### config.mk
export PLATFORM = asap7
export DESIGN_NAME = dg_pc_stack_unit
export DESIGN_NICKNAME = d
export VERILOG_FILES = /design/src/rtl/dg_core_pkg.sv /design/src/rtl/dg_ret_stack.sv /design/src/rtl/dg_pc_stack_unit.sv
export SDC_FILE = /design/constraint.sdc
export NUM_CORES = 1
export LEC_CHECK = 0
export ABC_AREA = 0
export BUFFER_PORTS_ARGS = -buffer_cell BUFx2_ASAP7_75t_R
export CORE_MARGIN = 2.5
export CORE_UTILIZATION = 41
export CORNER = TC
export DETAILED_ROUTE_END_ITERATION = 12
export PLACE_DENSITY = 0.73
export SLEW_MARGIN = 20
export SYNTH_ARGS = -nofsm -noshare
export SYNTH_HDL_FRONTEND = slang
export SYNTH_HIERARCHICAL = 1
export SYNTH_MINIMUM_KEEP_SIZE = 0
export SYNTH_SLANG_ARGS = --single-unit
### constraint.sdc
# times in ps, capacitances in fF
create_clock -name clk -period 320 [get_ports clk]
set_input_delay 48 -clock clk [delete_from_list [all_inputs] [get_ports clk]]
set_output_delay 48 -clock clk [all_outputs]
set_load 2 [all_outputs]
### src/rtl/dg_core_pkg.sv
// Shared definitions for the DG00xx core: op encoding and the polynomial PC successor.
package dg_core_pkg;

  localparam logic [2:0] OP_HOLD  = 3'd0;
  localparam logic [2:0] OP_INC   = 3'd1;
  localparam logic [2:0] OP_JMP   = 3'd2;
  localparam logic [2:0] OP_CALL  = 3'd3;
  localparam logic [2:0] OP_RET   = 3'd4;
  localparam logic [2:0] OP_RETSK = 3'd5;
  localparam logic [2:0] OP_SETPG = 3'd6;

  // Right-shift LFSR with XNOR feedback; all-ones would lock up, so it escapes to 0.
  function automatic logic [31:0] dg_lfsr_next(input logic [31:0] pl, input int w);
    logic [31:0] mask;
    logic        fb;
    mask = (32'd1 << w) - 32'd1;
    fb   = ~(pl[0] ^ pl[1]);
    if ((pl & mask) == mask) return 32'd0;
    return ((pl & mask) >> 1) | ({31'd0, fb} << (w - 1));
  endfunction

endpackage

### src/rtl/dg_ret_stack.sv
// Return-address LIFO; entry count-1 is the top, slots above count are kept at zero.
module dg_ret_stack #(
  parameter int W        = 10,
  parameter int DEPTH    = 5,
  parameter int OVF_MODE = 0,
  parameter int CNT_W    = $clog2(DEPTH + 1)
) (
  input  logic             clk,
  input  logic             rst_n,
  input  logic             push,
  input  logic             pop,
  input  logic [W-1:0]     din,
  output logic [W-1:0]     top,
  output logic [CNT_W-1:0] count,
  output logic             full,
  output logic             empty,
  output logic             ovf_evt,
  output logic             unf_evt
);

  logic [W-1:0] ent [DEPTH];

  assign full    = (count == CNT_W'(DEPTH));
  assign empty   = (count == '0);
  assign ovf_evt = push & full;
  assign unf_evt = pop & empty;

  always_comb begin
    top = '0;
    for (int i = 0; i < DEPTH; i++)
      if (int'(count) == i + 1) top = ent[i];
  end

  always_ff @(posedge clk or negedge rst_n) begin
    if (!rst_n) begin
      count <= '0;
      for (int i = 0; i < DEPTH; i++) ent[i] <= '0;
    end else if (push) begin
      if (!full) begin
        for (int i = 0; i < DEPTH; i++)
          if (int'(count) == i) ent[i] <= din;
        count <= count + CNT_W'(1);
      end else if (OVF_MODE == 0) begin
        // Full push slides everything down, dropping the oldest return address.
        for (int i = 0; i < DEPTH - 1; i++) ent[i] <= ent[i+1];
        ent[DEPTH-1] <= din;
      end
    end else if (pop && !empty) begin
      for (int i = 0; i < DEPTH; i++)
        if (int'(count) == i + 1) ent[i] <= '0;
      count <= count - CNT_W'(1);
    end
  end

endmodule

### src/rtl/dg_pc_stack_unit.sv
// Program counter (LFSR low part + page) with page preload and a return stack.
module dg_pc_stack_unit
  import dg_core_pkg::*;
#(
  parameter int              PL_W      = 6,
  parameter int              PU_W      = 4,
  parameter int              DEPTH     = 5,
  parameter logic [PU_W-1:0] CALL_PAGE = '1,
  parameter int              OVF_MODE  = 0
) (
  input  logic                         clk,
  input  logic                         rst_n,
  input  logic [2:0]                   op,
  input  logic [PL_W-1:0]              tgt_pl,
  input  logic [PU_W-1:0]              tgt_pu,
  input  logic                         clr_flags,
  output logic [PU_W+PL_W-1:0]         pc,
  output logic [PU_W+PL_W-1:0]         stk_top,
  output logic [$clog2(DEPTH+1)-1:0]   stk_count,
  output logic                         stk_full,
  output logic                         stk_empty,
  output logic                         ovf,
  output logic                         unf,
  output logic                         pg_pend
);

  localparam int W = PU_W + PL_W;

  logic [PL_W-1:0] pl, pl_succ, ret_succ;
  logic [PU_W-1:0] pu, pend_pu;
  logic            push, pop, ovf_evt, unf_evt;

  assign pc       = {pu, pl};
  assign push     = (op == OP_CALL);
  assign pop      = (op == OP_RET) || (op == OP_RETSK);
  assign pl_succ  = PL_W'(dg_lfsr_next(32'(pl), PL_W));
  // An empty stack peeks as zero, which is exactly the underflow return value.
  assign ret_succ = PL_W'(dg_lfsr_next(32'(stk_top[PL_W-1:0]), PL_W));

  dg_ret_stack #(.W(W), .DEPTH(DEPTH), .OVF_MODE(OVF_MODE)) u_stack (
    .clk     (clk),
    .rst_n   (rst_n),
    .push    (push),
    .pop     (pop),
    .din     ({pu, pl_succ}),
    .top     (stk_top),
    .count   (stk_count),
    .full    (stk_full),
    .empty   (stk_empty),
    .ovf_evt (ovf_evt),
    .unf_evt (unf_evt)
  );

  always_ff @(posedge clk or negedge rst_n) begin
    if (!rst_n) begin
      pl      <= '0;
      pu      <= '0;
      pend_pu <= '0;
      pg_pend <= 1'b0;
      ovf     <= 1'b0;
      unf     <= 1'b0;
    end else begin
      case (op)
        OP_INC:   pl <= pl_succ;
        OP_JMP: begin
          pl <= tgt_pl;
          if (pg_pend) pu <= pend_pu;
        end
        OP_CALL: begin
          pl <= tgt_pl;
          pu <= pg_pend ? pend_pu : CALL_PAGE;
        end
        OP_RET: begin
          pu <= stk_top[W-1:PL_W];
          pl <= stk_top[PL_W-1:0];
        end
        OP_RETSK: begin
          pu <= stk_top[W-1:PL_W];
          pl <= ret_succ;
        end
        OP_SETPG: if (!pg_pend) pend_pu <= tgt_pu;
        default: ;
      endcase
      // The preload lives for exactly one following op; repeated SETPG keeps the first page.
      pg_pend <= (op == OP_SETPG);
      ovf     <= ovf_evt | (ovf & ~clr_flags);
      unf     <= unf_evt | (unf & ~clr_flags);
    end
  end

endmodule

# After elaboration in Yosys (flattened, before gate mapping)
# Index checks and enable logic that the tools add are counted.
# Widths: inputs -> output; s select.
[op_classes]
addsub = 2
n_bitwise = 14
eq_ne = 21
shifts = 0
order_cmp = 0
n_reduce_logical = 23
multipliers = 0
div = 0
mux = 31
[ops]
columns = ["operator", "count"]
rows = [
  ["$mux 10", 15],
  ["$mux 50", 3],
  ["$eq 3x3->1 const B", 8],
  ["$mux 6", 4],
  ["$pmux 6 s4", 1],
  ["$ne 3x3->1 const B", 5],
  ["$reduce_and 3->1", 5],
  ["$eq 6x6->1 const B", 2],
  ["$or 5x6->6", 2],
  ["$pmux 4 s3", 1],
  ["$reduce_bool 2->1", 6],
  ["$eq 3x2->1 const B", 3],
  ["$mux 3", 3],
  ["$mux 4", 2],
  ["$logic_not 3->1", 2],
  ["$reduce_and 2->1", 3],
  ["$and 1x1->1", 4],
  ["$ne 2x2->1 const B", 2],
  ["$not 1->1", 4],
  ["$reduce_bool 4->1", 1],
  ["$reduce_or 2->1", 2],
  ["$add 3x1->3 const B", 1],
  ["$eq 3x1->1 const B", 1],
  ["$reduce_bool 3->1", 1],
  ["7 further kinds", 10],
]
[totals]
mem_bits_ro = 0
regBits = 70
output_inout_bits = 28
ram_bits = 0
latch_bits = 0
mem_count = 0

# Longest topological paths before layout
# Gate-level depths: netlist of the first run.
[logic_depth]
word_depth = 11
mapped_depth = 11
ltp_nobuf = 9

# Hierarchy
# Netlist of the first run, hierarchy kept.
[modules_own_cells]
columns = ["mod", "area_per_inst_um2", "seq_area_each_um2", "instances", "cells_each"]
rows = [
  ["dg_ret_stack", 48.960, 20.091, 1, 356],
  ["dg_pc_stack_unit", 17.248, 6.444, 1, 130],
]

# Worst setup path after synthesis of the first run
# OpenSTA, ideal clock, no wires.
[synth_timing]
kind = "reg-to-reg"
start = "register u_stack.count[0]"
end = "register pl[5]"
path_buffers = 2
path_stages_with_launch = 9
arrival_ps = 324.8
path_slack_ps = -23.7
path_cell_list = "DFFASRHQNx1 > BUFx2 > BUFx2 > OA211x2 > AO21x1 > AND2x2 > AOI22x1 > OA21x2 > OA31x2"
[synth_via]
elab_chain_cells = 11
elab_cells_between_ends = 17
classes_between = "eq/ne (6); mux (8); bitwise (3)"
[synth_rtl]
columns = ["item", "line", "source"]
rows = [
  ["start: declaration", "dg_ret_stack.sv:14", "output logic [CNT_W-1:0] count,"],
  ["start signal: assignment", "dg_ret_stack.sv:42", "count <= count + CNT_W'(1);"],
  ["start signal: assignment", "dg_ret_stack.sv:51", "count <= count - CNT_W'(1);"],
  ["$eq 3x2->1", "dg_ret_stack.sv:31", "if (int'(count) == i + 1) top = ent[i];"],
  ["$mux 10 (4 in series)", "dg_ret_stack.sv:31", ""],
  ["$mux 10 *", "dg_ret_stack.sv:31", ""],
  ["net stk_top[1]", "dg_pc_stack_unit.sv:18", "output logic [PU_W+PL_W-1:0] stk_top,"],
  ["branches (longest 3 deep; another with $eq 6x6->1)", "n/a", ""],
  ["$mux 6 *", "dg_core_pkg.sv:19", "return ((pl & mask) >> 1) | ({31'd0, fb} << (w - 1));"],
  ["$pmux 6 s4 *", "dg_pc_stack_unit.sv:63", "case (op)"],
  ["end signal: assignment", "dg_pc_stack_unit.sv:64", "OP_INC: pl <= pl_succ;"],
  ["end signal: assignment", "dg_pc_stack_unit.sv:66", "pl <= tgt_pl;"],
  ["end signal: assignment", "dg_pc_stack_unit.sv:70", "pl <= tgt_pl;"],
  ["end: declaration", "dg_pc_stack_unit.sv:29", "logic [PL_W-1:0] pl, pl_succ, ret_succ;"],
]
# Mark *: on every way through the listed nets, which the timed path passes.
# A chain may end at the register's enable or synchronous reset.

# Final worst setup path of the first run
[layout_timing]
start = "register u_stack.count[1]"
end = "output port stk_top[7]"
[layout_via]
elab_chain_cells = 6
elab_cells_between_ends = 10
classes_between = "eq/ne (5); mux (5)"
[layout_rtl]
columns = ["item", "line"]
rows = [
  ["$eq 3x2->1", "dg_ret_stack.sv:31"],
  ["$mux 10 (4 in series)", "dg_ret_stack.sv:31"],
  ["$mux 10 *", "dg_ret_stack.sv:31"],
  ["end: declaration", "dg_pc_stack_unit.sv:18"],
]
# Every way passes the cells marked *; elsewhere a longest branch is shown, timed or not.

==> flow_summary.toml, run 1 <==
[sta]
worst_slack_ps = -37.2
worstMarginPinSlew_ps = 147
hold_viol = 0
fmax_mhz = 2800
skew_ps = 4.59
max_slew_margin_pct = 54.1
period_minus_slack_ps = 357
hold_slack_ps = 2.37
fin_crit_sh_pct = 112
rsz0062_at_grt = "true"
slew_violations = 0
setup-violations-final = 23

[critical_path]
crit_chain = "INVx3, OR3x1, INVx5, BUFx6f, AO32x1, AO21x1, BUFx3"
cp_data_arrival_time_ps = 309
crit_type = "reg2out"
path_max_fanout = 4
worstReg2RegStart = "u_stack/count[1]$_DFFE_PN0P_"
path_buf_inv = 4
startpoint_type = "flip-flop"
worstPathRequired_ps = 272
critPathTopFamily = "flip-flops"
worst_setup_path_end_kind = "output pin"
slowest_stage = "DFFASRHQNx1"
worstSetupStartpoint = "u_stack/count[1]$_DFFE_PN0P_"
critPathMaxStageDelay_ps = 84

[drt]
vias = 5352
drc = 0
ant_nets = 0
totalWireLength_mm = 1.64
initialDrtViolationCount = 171
viasPerCell = 7.15
dr.pass1.iters = 4
wl_per_cell_um = 2.19

[cells_and_area]
num_antenna_cells = 0
drive_above_1_share_pct = 41.7
nNetsFinal = 669
area_growth_pct = 26.3
mostFrequentLayoutCells = "DFFASRHQNx1 (70), TIEHIx1 (70), OA21x2 (56), BUFx3 (50), AO21x1 (48)"

[placement]
dp_worst_setup_slack_ps = 1.41
gp_congestion = 0.578
io_buffers = 43
hpwlAfterDp_mm = 1.17

[global_routing]
grt_util_all_layers_pct = 6.17
grt_pass1_vias = 4766
grt_pass1_wl_mm = 2.52
grt_start_max_net_pins = 71
grt-ovfl-total = 0

[floorplan]
dieHeight_um = 17.7
start_util_pct = 42.2
dieWidth_um = 17.7
dieArea_um2 = 314
core_um2 = 157
ios = 44
rows = 46

[power]
leakagePower_nw = 68.6
switchingPower_w = 0.000580
power_density_nw_per_um2 = 17800
clkPwrFrac_pct = 13.0
swShare_pct = 38.9
pwr-share-seq_pct = 31.4
ir_drop_uv = 3930
p_int_w = 0.000909
combinationalPowerShare_pct = 55.6

[yosys]
ys_ff_latch = 70
yosysWarnings = 33
yosysUniqueCellTypes = 36
synthArstFlopShare_pct = 100
synth_cells = 486
seq_area_frac_synth_pct = 40.1
syn_area_per_cell_um2 = 0.136
ys.flop_type = "DFFASRHQNx1"
syn_area_um2 = 66.2

[job]
max_cap_viol_count = 0

[status]
violations = "setup timing"
outcome = "complete, but fails checks"

[clocking]
cts_tree = "done"
cts_buffers = 9
cts_max_level = 3
clock_latency_ps = 64
path_clk_slew_ps = 24
root_buffer = "BUFx4"
cts_sinks = 70
cts.path.max_buffers = 2

[hold_path]
hold_class = "in2async"
kinds of logic after synthesis:
group	after synthesis	share of synthesized area, %
other cells	2	0.132
simple gates	140	18.9
buf+inv	84	7.77
flops	70	40.1
compound gates	189	32.9
xor+xnor	1	0.242
through the flow:
step           area, um2  power (W)  TNS, ps  utilization [%]  std cells
2_1_floorplan       69.4    0.00100    -54.0                -        554
3_3_place_gp        76.5    0.00117        0             48.8        698
3_5_place_dp        76.5    0.00118        0             48.8        698
4_1_cts             82.2    0.00147     -332             52.4        740
5_1_grt             83.6    0.00154     -627             53.3        749
6_report            83.6    0.00149     -424             53.3        749
power by group through the flow:
stage                     registers, W  clock network (W)  logic [W]
after floorplan               0.000460                  0   0.000543
after global placement        0.000473                  0   0.000696
after detailed placement      0.000474                  0   0.000704
after CTS                     0.000466           0.000193   0.000809
after global routing          0.000474           0.000202   0.000862
final                         0.000468           0.000193   0.000828
registers in the layout, summed over array words and instances, names as in the netlist:
| name | count |
|---|---|
| u_stack/ent | 50 |
| u_stack/count | 3 |
| ovf | 1 |
| pl | 6 |
| pu | 4 |
| unf | 1 |
| pend_pu | 4 |
| pg_pend | 1 |
worst register-to-register path: cells and delay by family (launching register included):
family,cells,stage delay [ps]
buffers and inverters,4,86
AO/OA/AOI/OAI,6,133
flip-flops,1,84
AND/OR/NAND/NOR,1,22
metal layers:
metal  vias up  part of all wire [%]  track usage [%]  wire (um)
M7           -                     0                0          0
M6           0                     0                0          0
M5           0                   1.6             1.58         26
M4          36                    13             2.59        215
M3         368                    47             11.6        765
M2        2991                    39             14.3        634
M1        1957                     -                -          -
cells in the mapped netlist (3+ instances only):
cell type	instances	area (um2)
BUFx6f	4	0.583
OA211x2	16	1.87
BUFx3	5	0.437
BUFx2	26	1.90
AO21x2	4	0.408
OAI22x1	30	4.37
OA31x2	6	1.31
OR3x1	6	0.525
NOR2x1	35	3.06
OAI21x1	5	0.583
OA21x2	56	5.72
AND3x1	18	1.57
AO21x1	50	4.37
AO221x1	4	0.583
OA22x2	6	0.875
INVx1	46	2.01
AND4x1	6	0.612
AOI22x1	5	0.729
DFFASRHQNx1	70	26.5
AND2x2	29	2.54
OR2x2	4	0.350
NAND2x1	37	3.24
AO32x1	3	0.350
worst paths after layout:
| check | endpoint | slack (ps) | cells after the start |
|---|---|---|---|
| worst min-delay path | u_stack/ent[47]$_DFFE_PN0P_ | 2 | 2 |
| worst max-delay path | stk_top[7] | -37 | 7 |
| max in group asynchronous | u_stack/ent[20]$_DFFE_PN0P_ | 267 | 2 |
| worst min register to register | pu[3]$_DFFE_PN0P_ | 57 | 1 |
| worst max register to register | pl[0]$_DFFE_PN0P_ | -23 | 11 |
| min in group clk | ovf$_DFF_PN0_ | 6 | 3 |
timing repair:
action / in CTS / in global routing
setup buffers: 23 / 5
hold buffers: 2 / 3
setup endpoints to repair: 16 / 32
gates resized for setup: 41 / 15
gates cloned: 2 / 1
hold endpoints to repair: 2 / 3
pin swaps: 10 / 5
area by class of cell:
| class | instances | area [um2] |
|---|---|---|
| well taps | 92 | 2.68 |
| inverters | 49 | 2.29 |
| repair buffers | 121 | 12.2 |
| clock buffers | 13 | 1.68 |
| multi-input cells | 332 | 35.0 |
| tie cells | 70 | 3.06 |
| flip-flops and latches | 70 | 26.5 |
| fillers | 775 | 73.3 |
| clock inverters | 2 | 0.146 |
Power figures use the tool's default switching activity.
==> inputs of run 2 (changes only) <==
--- a/config.mk
+++ b/config.mk
@@ -11,7 +11,7 @@
 export CORE_UTILIZATION = 41
 export CORNER = TC
 export DETAILED_ROUTE_END_ITERATION = 12
-export PLACE_DENSITY = 0.73
+export PLACE_DENSITY = 0.7
 export SLEW_MARGIN = 20
 export SYNTH_ARGS = -nofsm -noshare
 export SYNTH_HDL_FRONTEND = slang
==> constraint.sdc (replaced) <==
# times in ps, capacitances in fF
create_clock -name clk -period 450 [get_ports clk]
set_input_delay 67.5 -clock clk [delete_from_list [all_inputs] [get_ports clk]]
set_output_delay 67.5 -clock clk [all_outputs]
set_load 2 [all_outputs]
==> flow_summary.toml, run 2 (synthesis results as in run 1) <==
[hold_path]
min-delay-start = "tgt_pu[2]"
worst_hold_path.num_cells = 2
hold_class = "in2reg"
min_to = "pend_pu[2]$_DFFE_PN0P_"

[floorplan]
dieArea_um2 = 314
ios = 44
dieHeight_um = 17.7
start_util_pct = 42.2
rows = 46
core_um2 = 157
dieWidth_um = 17.7

[sta]
fin_crit_sh_pct = 96.1
slew_violations = 0
period_minus_slack_ps = 433
hold_viol = 0
fmax_mhz = 2310
finalSetupTns_ps = 0
worstMarginPinSlew_ps = 199
skew_ps = 4.07
max_slew_margin_pct = 37.7
worst_slack_ps = 17.3
rsz0062_at_grt = "false"
setup-violations-final = 0

[critical_path]
critPathMaxStageDelay_ps = 99
timing.rr.end = "pl[2]$_DFFE_PN0P_"
crit_chain = "INVx3, OR3x1, INVx4, AO32x1, AO21x1, BUFx2"
startpoint_type = "flip-flop"
worstReg2RegStart = "u_stack/count[1]$_DFFE_PN0P_"
worst_setup_path_end_kind = "output pin"
cp_data_arrival_time_ps = 365
crit_type = "reg2out"
reg2reg_setup_slack_ps = 52
slowest_stage = "DFFASRHQNx1"
path_max_fanout = 17
worstPathRequired_ps = 383
rr_worst_depth = 9

[placement]
placed_cell_area_um2 = 73.3
dp_worst_setup_slack_ps = 41.3
gp_congestion = 0.563
io_buffers = 43
dpl.cell_count = 667
hpwlAfterDp_mm = 1.13

[cells_and_area]
drive_above_1_share_pct = 34.2
fillers = 847
num_antenna_cells = 0
mostFrequentLayoutCells = "DFFASRHQNx1 (70), TIEHIx1 (70), OA21x2 (56), AO21x1 (50), INVx1 (46)"
largest_reg_flops = 50
final_area_um2 = 75.1
area_growth_pct = 13.4
nNetsFinal = 602
top_regs = "u_stack/ent (50), pl (6)"
stdcell_count = 683
largest-register = "u_stack/ent"

[clocking]
cts_tree = "done"
cts_setup_buffers = 0
cts_sinks = 70
cts_buffers = 9
hold_buffers = 0
cts_max_level = 3
cts.path.max_buffers = 2
cts_resized = 0
path_clk_slew_ps = 24
clock_latency_ps = 63
root_buffer = "BUFx4"

[power]
power_density_nw_per_um2 = 12400
ir_drop_uv = 2820
report.power.total_w = 0.000932
leakagePower_nw = 51.8

[global_routing]
grt_pass1_vias = 4362
grt_pass1_wl_mm = 2.44
grt-ovfl-total = 0
grt_start_max_net_pins = 61
grt_util_all_layers_pct = 6.02

[drt]
initialDrtViolationCount = 202
dr.pass1.iters = 4
viasPerCell = 7.28
m4WireLength_um = 196
vias = 4970
m2_length_um = 610
wl_per_cell_um = 2.30
ant_nets = 0
route.m3.wl_um = 732
drc = 0
totalWireLength_mm = 1.57

[job]
max_cap_viol_count = 0

[status]
outcome = "finished, final reports clean"
==> run 2: cell count changes in the layout (fill, tap and decap cells not counted), sizes merged <==
| cell | delta |
|---|---|
| BUF | -66 |
| INV | +2 |
| AND2 | -1 |
| AO221 | -1 |
==> run 2: per-stage QoR <==
stage | hold WS (ps) | utilization [%]
5_1_grt | 17.0 | 47.8
4_1_cts | 18.8 | 47.8
3_5_place_dp | 57.2 | 46.7
2_1_floorplan | 46.3 | -
3_3_place_gp | 57.0 | 46.7
6_report | 21.5 | 47.8
==> run 2: per-layer routing <==
layer  track usage, %  part of all wire, %
M7                  0                    0
M6                  0                    0
M5               1.63                  2.0
M4               2.20                   12
M3               11.3                   47
M2               14.1                   39
==> run 2: how the worst max path moves through the flow <==
stage                                      start                          end  slack, ps  cells past startpoint
global route        u_stack/count[1]$_DFFE_PN0P_                   stk_top[2]          5                      6
CTS                 u_stack/count[1]$_DFFE_PN0P_                   stk_top[2]         19                      6
finish              u_stack/count[1]$_DFFE_PN0P_                   stk_top[2]         17                      6
floorplan                                  op[2]  u_stack/ent[42]$_DFFE_PN0P_         99                     11
global placement                           op[2]  u_stack/ent[41]$_DFFE_PN0P_         50                      9
detailed placement                         op[2]  u_stack/ent[43]$_DFFE_PN0P_         41                      9
==> run 2: power by group <==
group | switching, W | total, W | leakage [nW] | internal [W]
registers | 0.0000757 | 0.000335 | 11.5 | 0.000259
clock network | 0.0000692 | 0.000130 | 2.14 | 0.0000608
logic | 0.000242 | 0.000467 | 38.2 | 0.000224
total | 0.000387 | 0.000932 | 51.8 | 0.000544
==> run 2: final cells by class <==
| cell class | count | area (um2) | area share (%) |
|---|---|---|---|
| tie | 70 | 3.06 | 4.08 |
| tap | 92 | 2.68 | 3.57 |
| multi-input combinational | 330 | 34.4 | 45.9 |
| inverter | 49 | 2.23 | 2.97 |
| clock buffer | 12 | 1.40 | 1.86 |
| sequential | 70 | 26.5 | 35.3 |
| timing repair buffer | 56 | 4.39 | 5.85 |
| clock inverter | 4 | 0.335 | 0.447 |
==> run 2: critical path: cells and delay by family, from the launching register on <==
kind | cells | cell delay, ps
buf+inv | 3 | 89
flops | 1 | 99
compound gates | 2 | 59
simple gates | 1 | 51
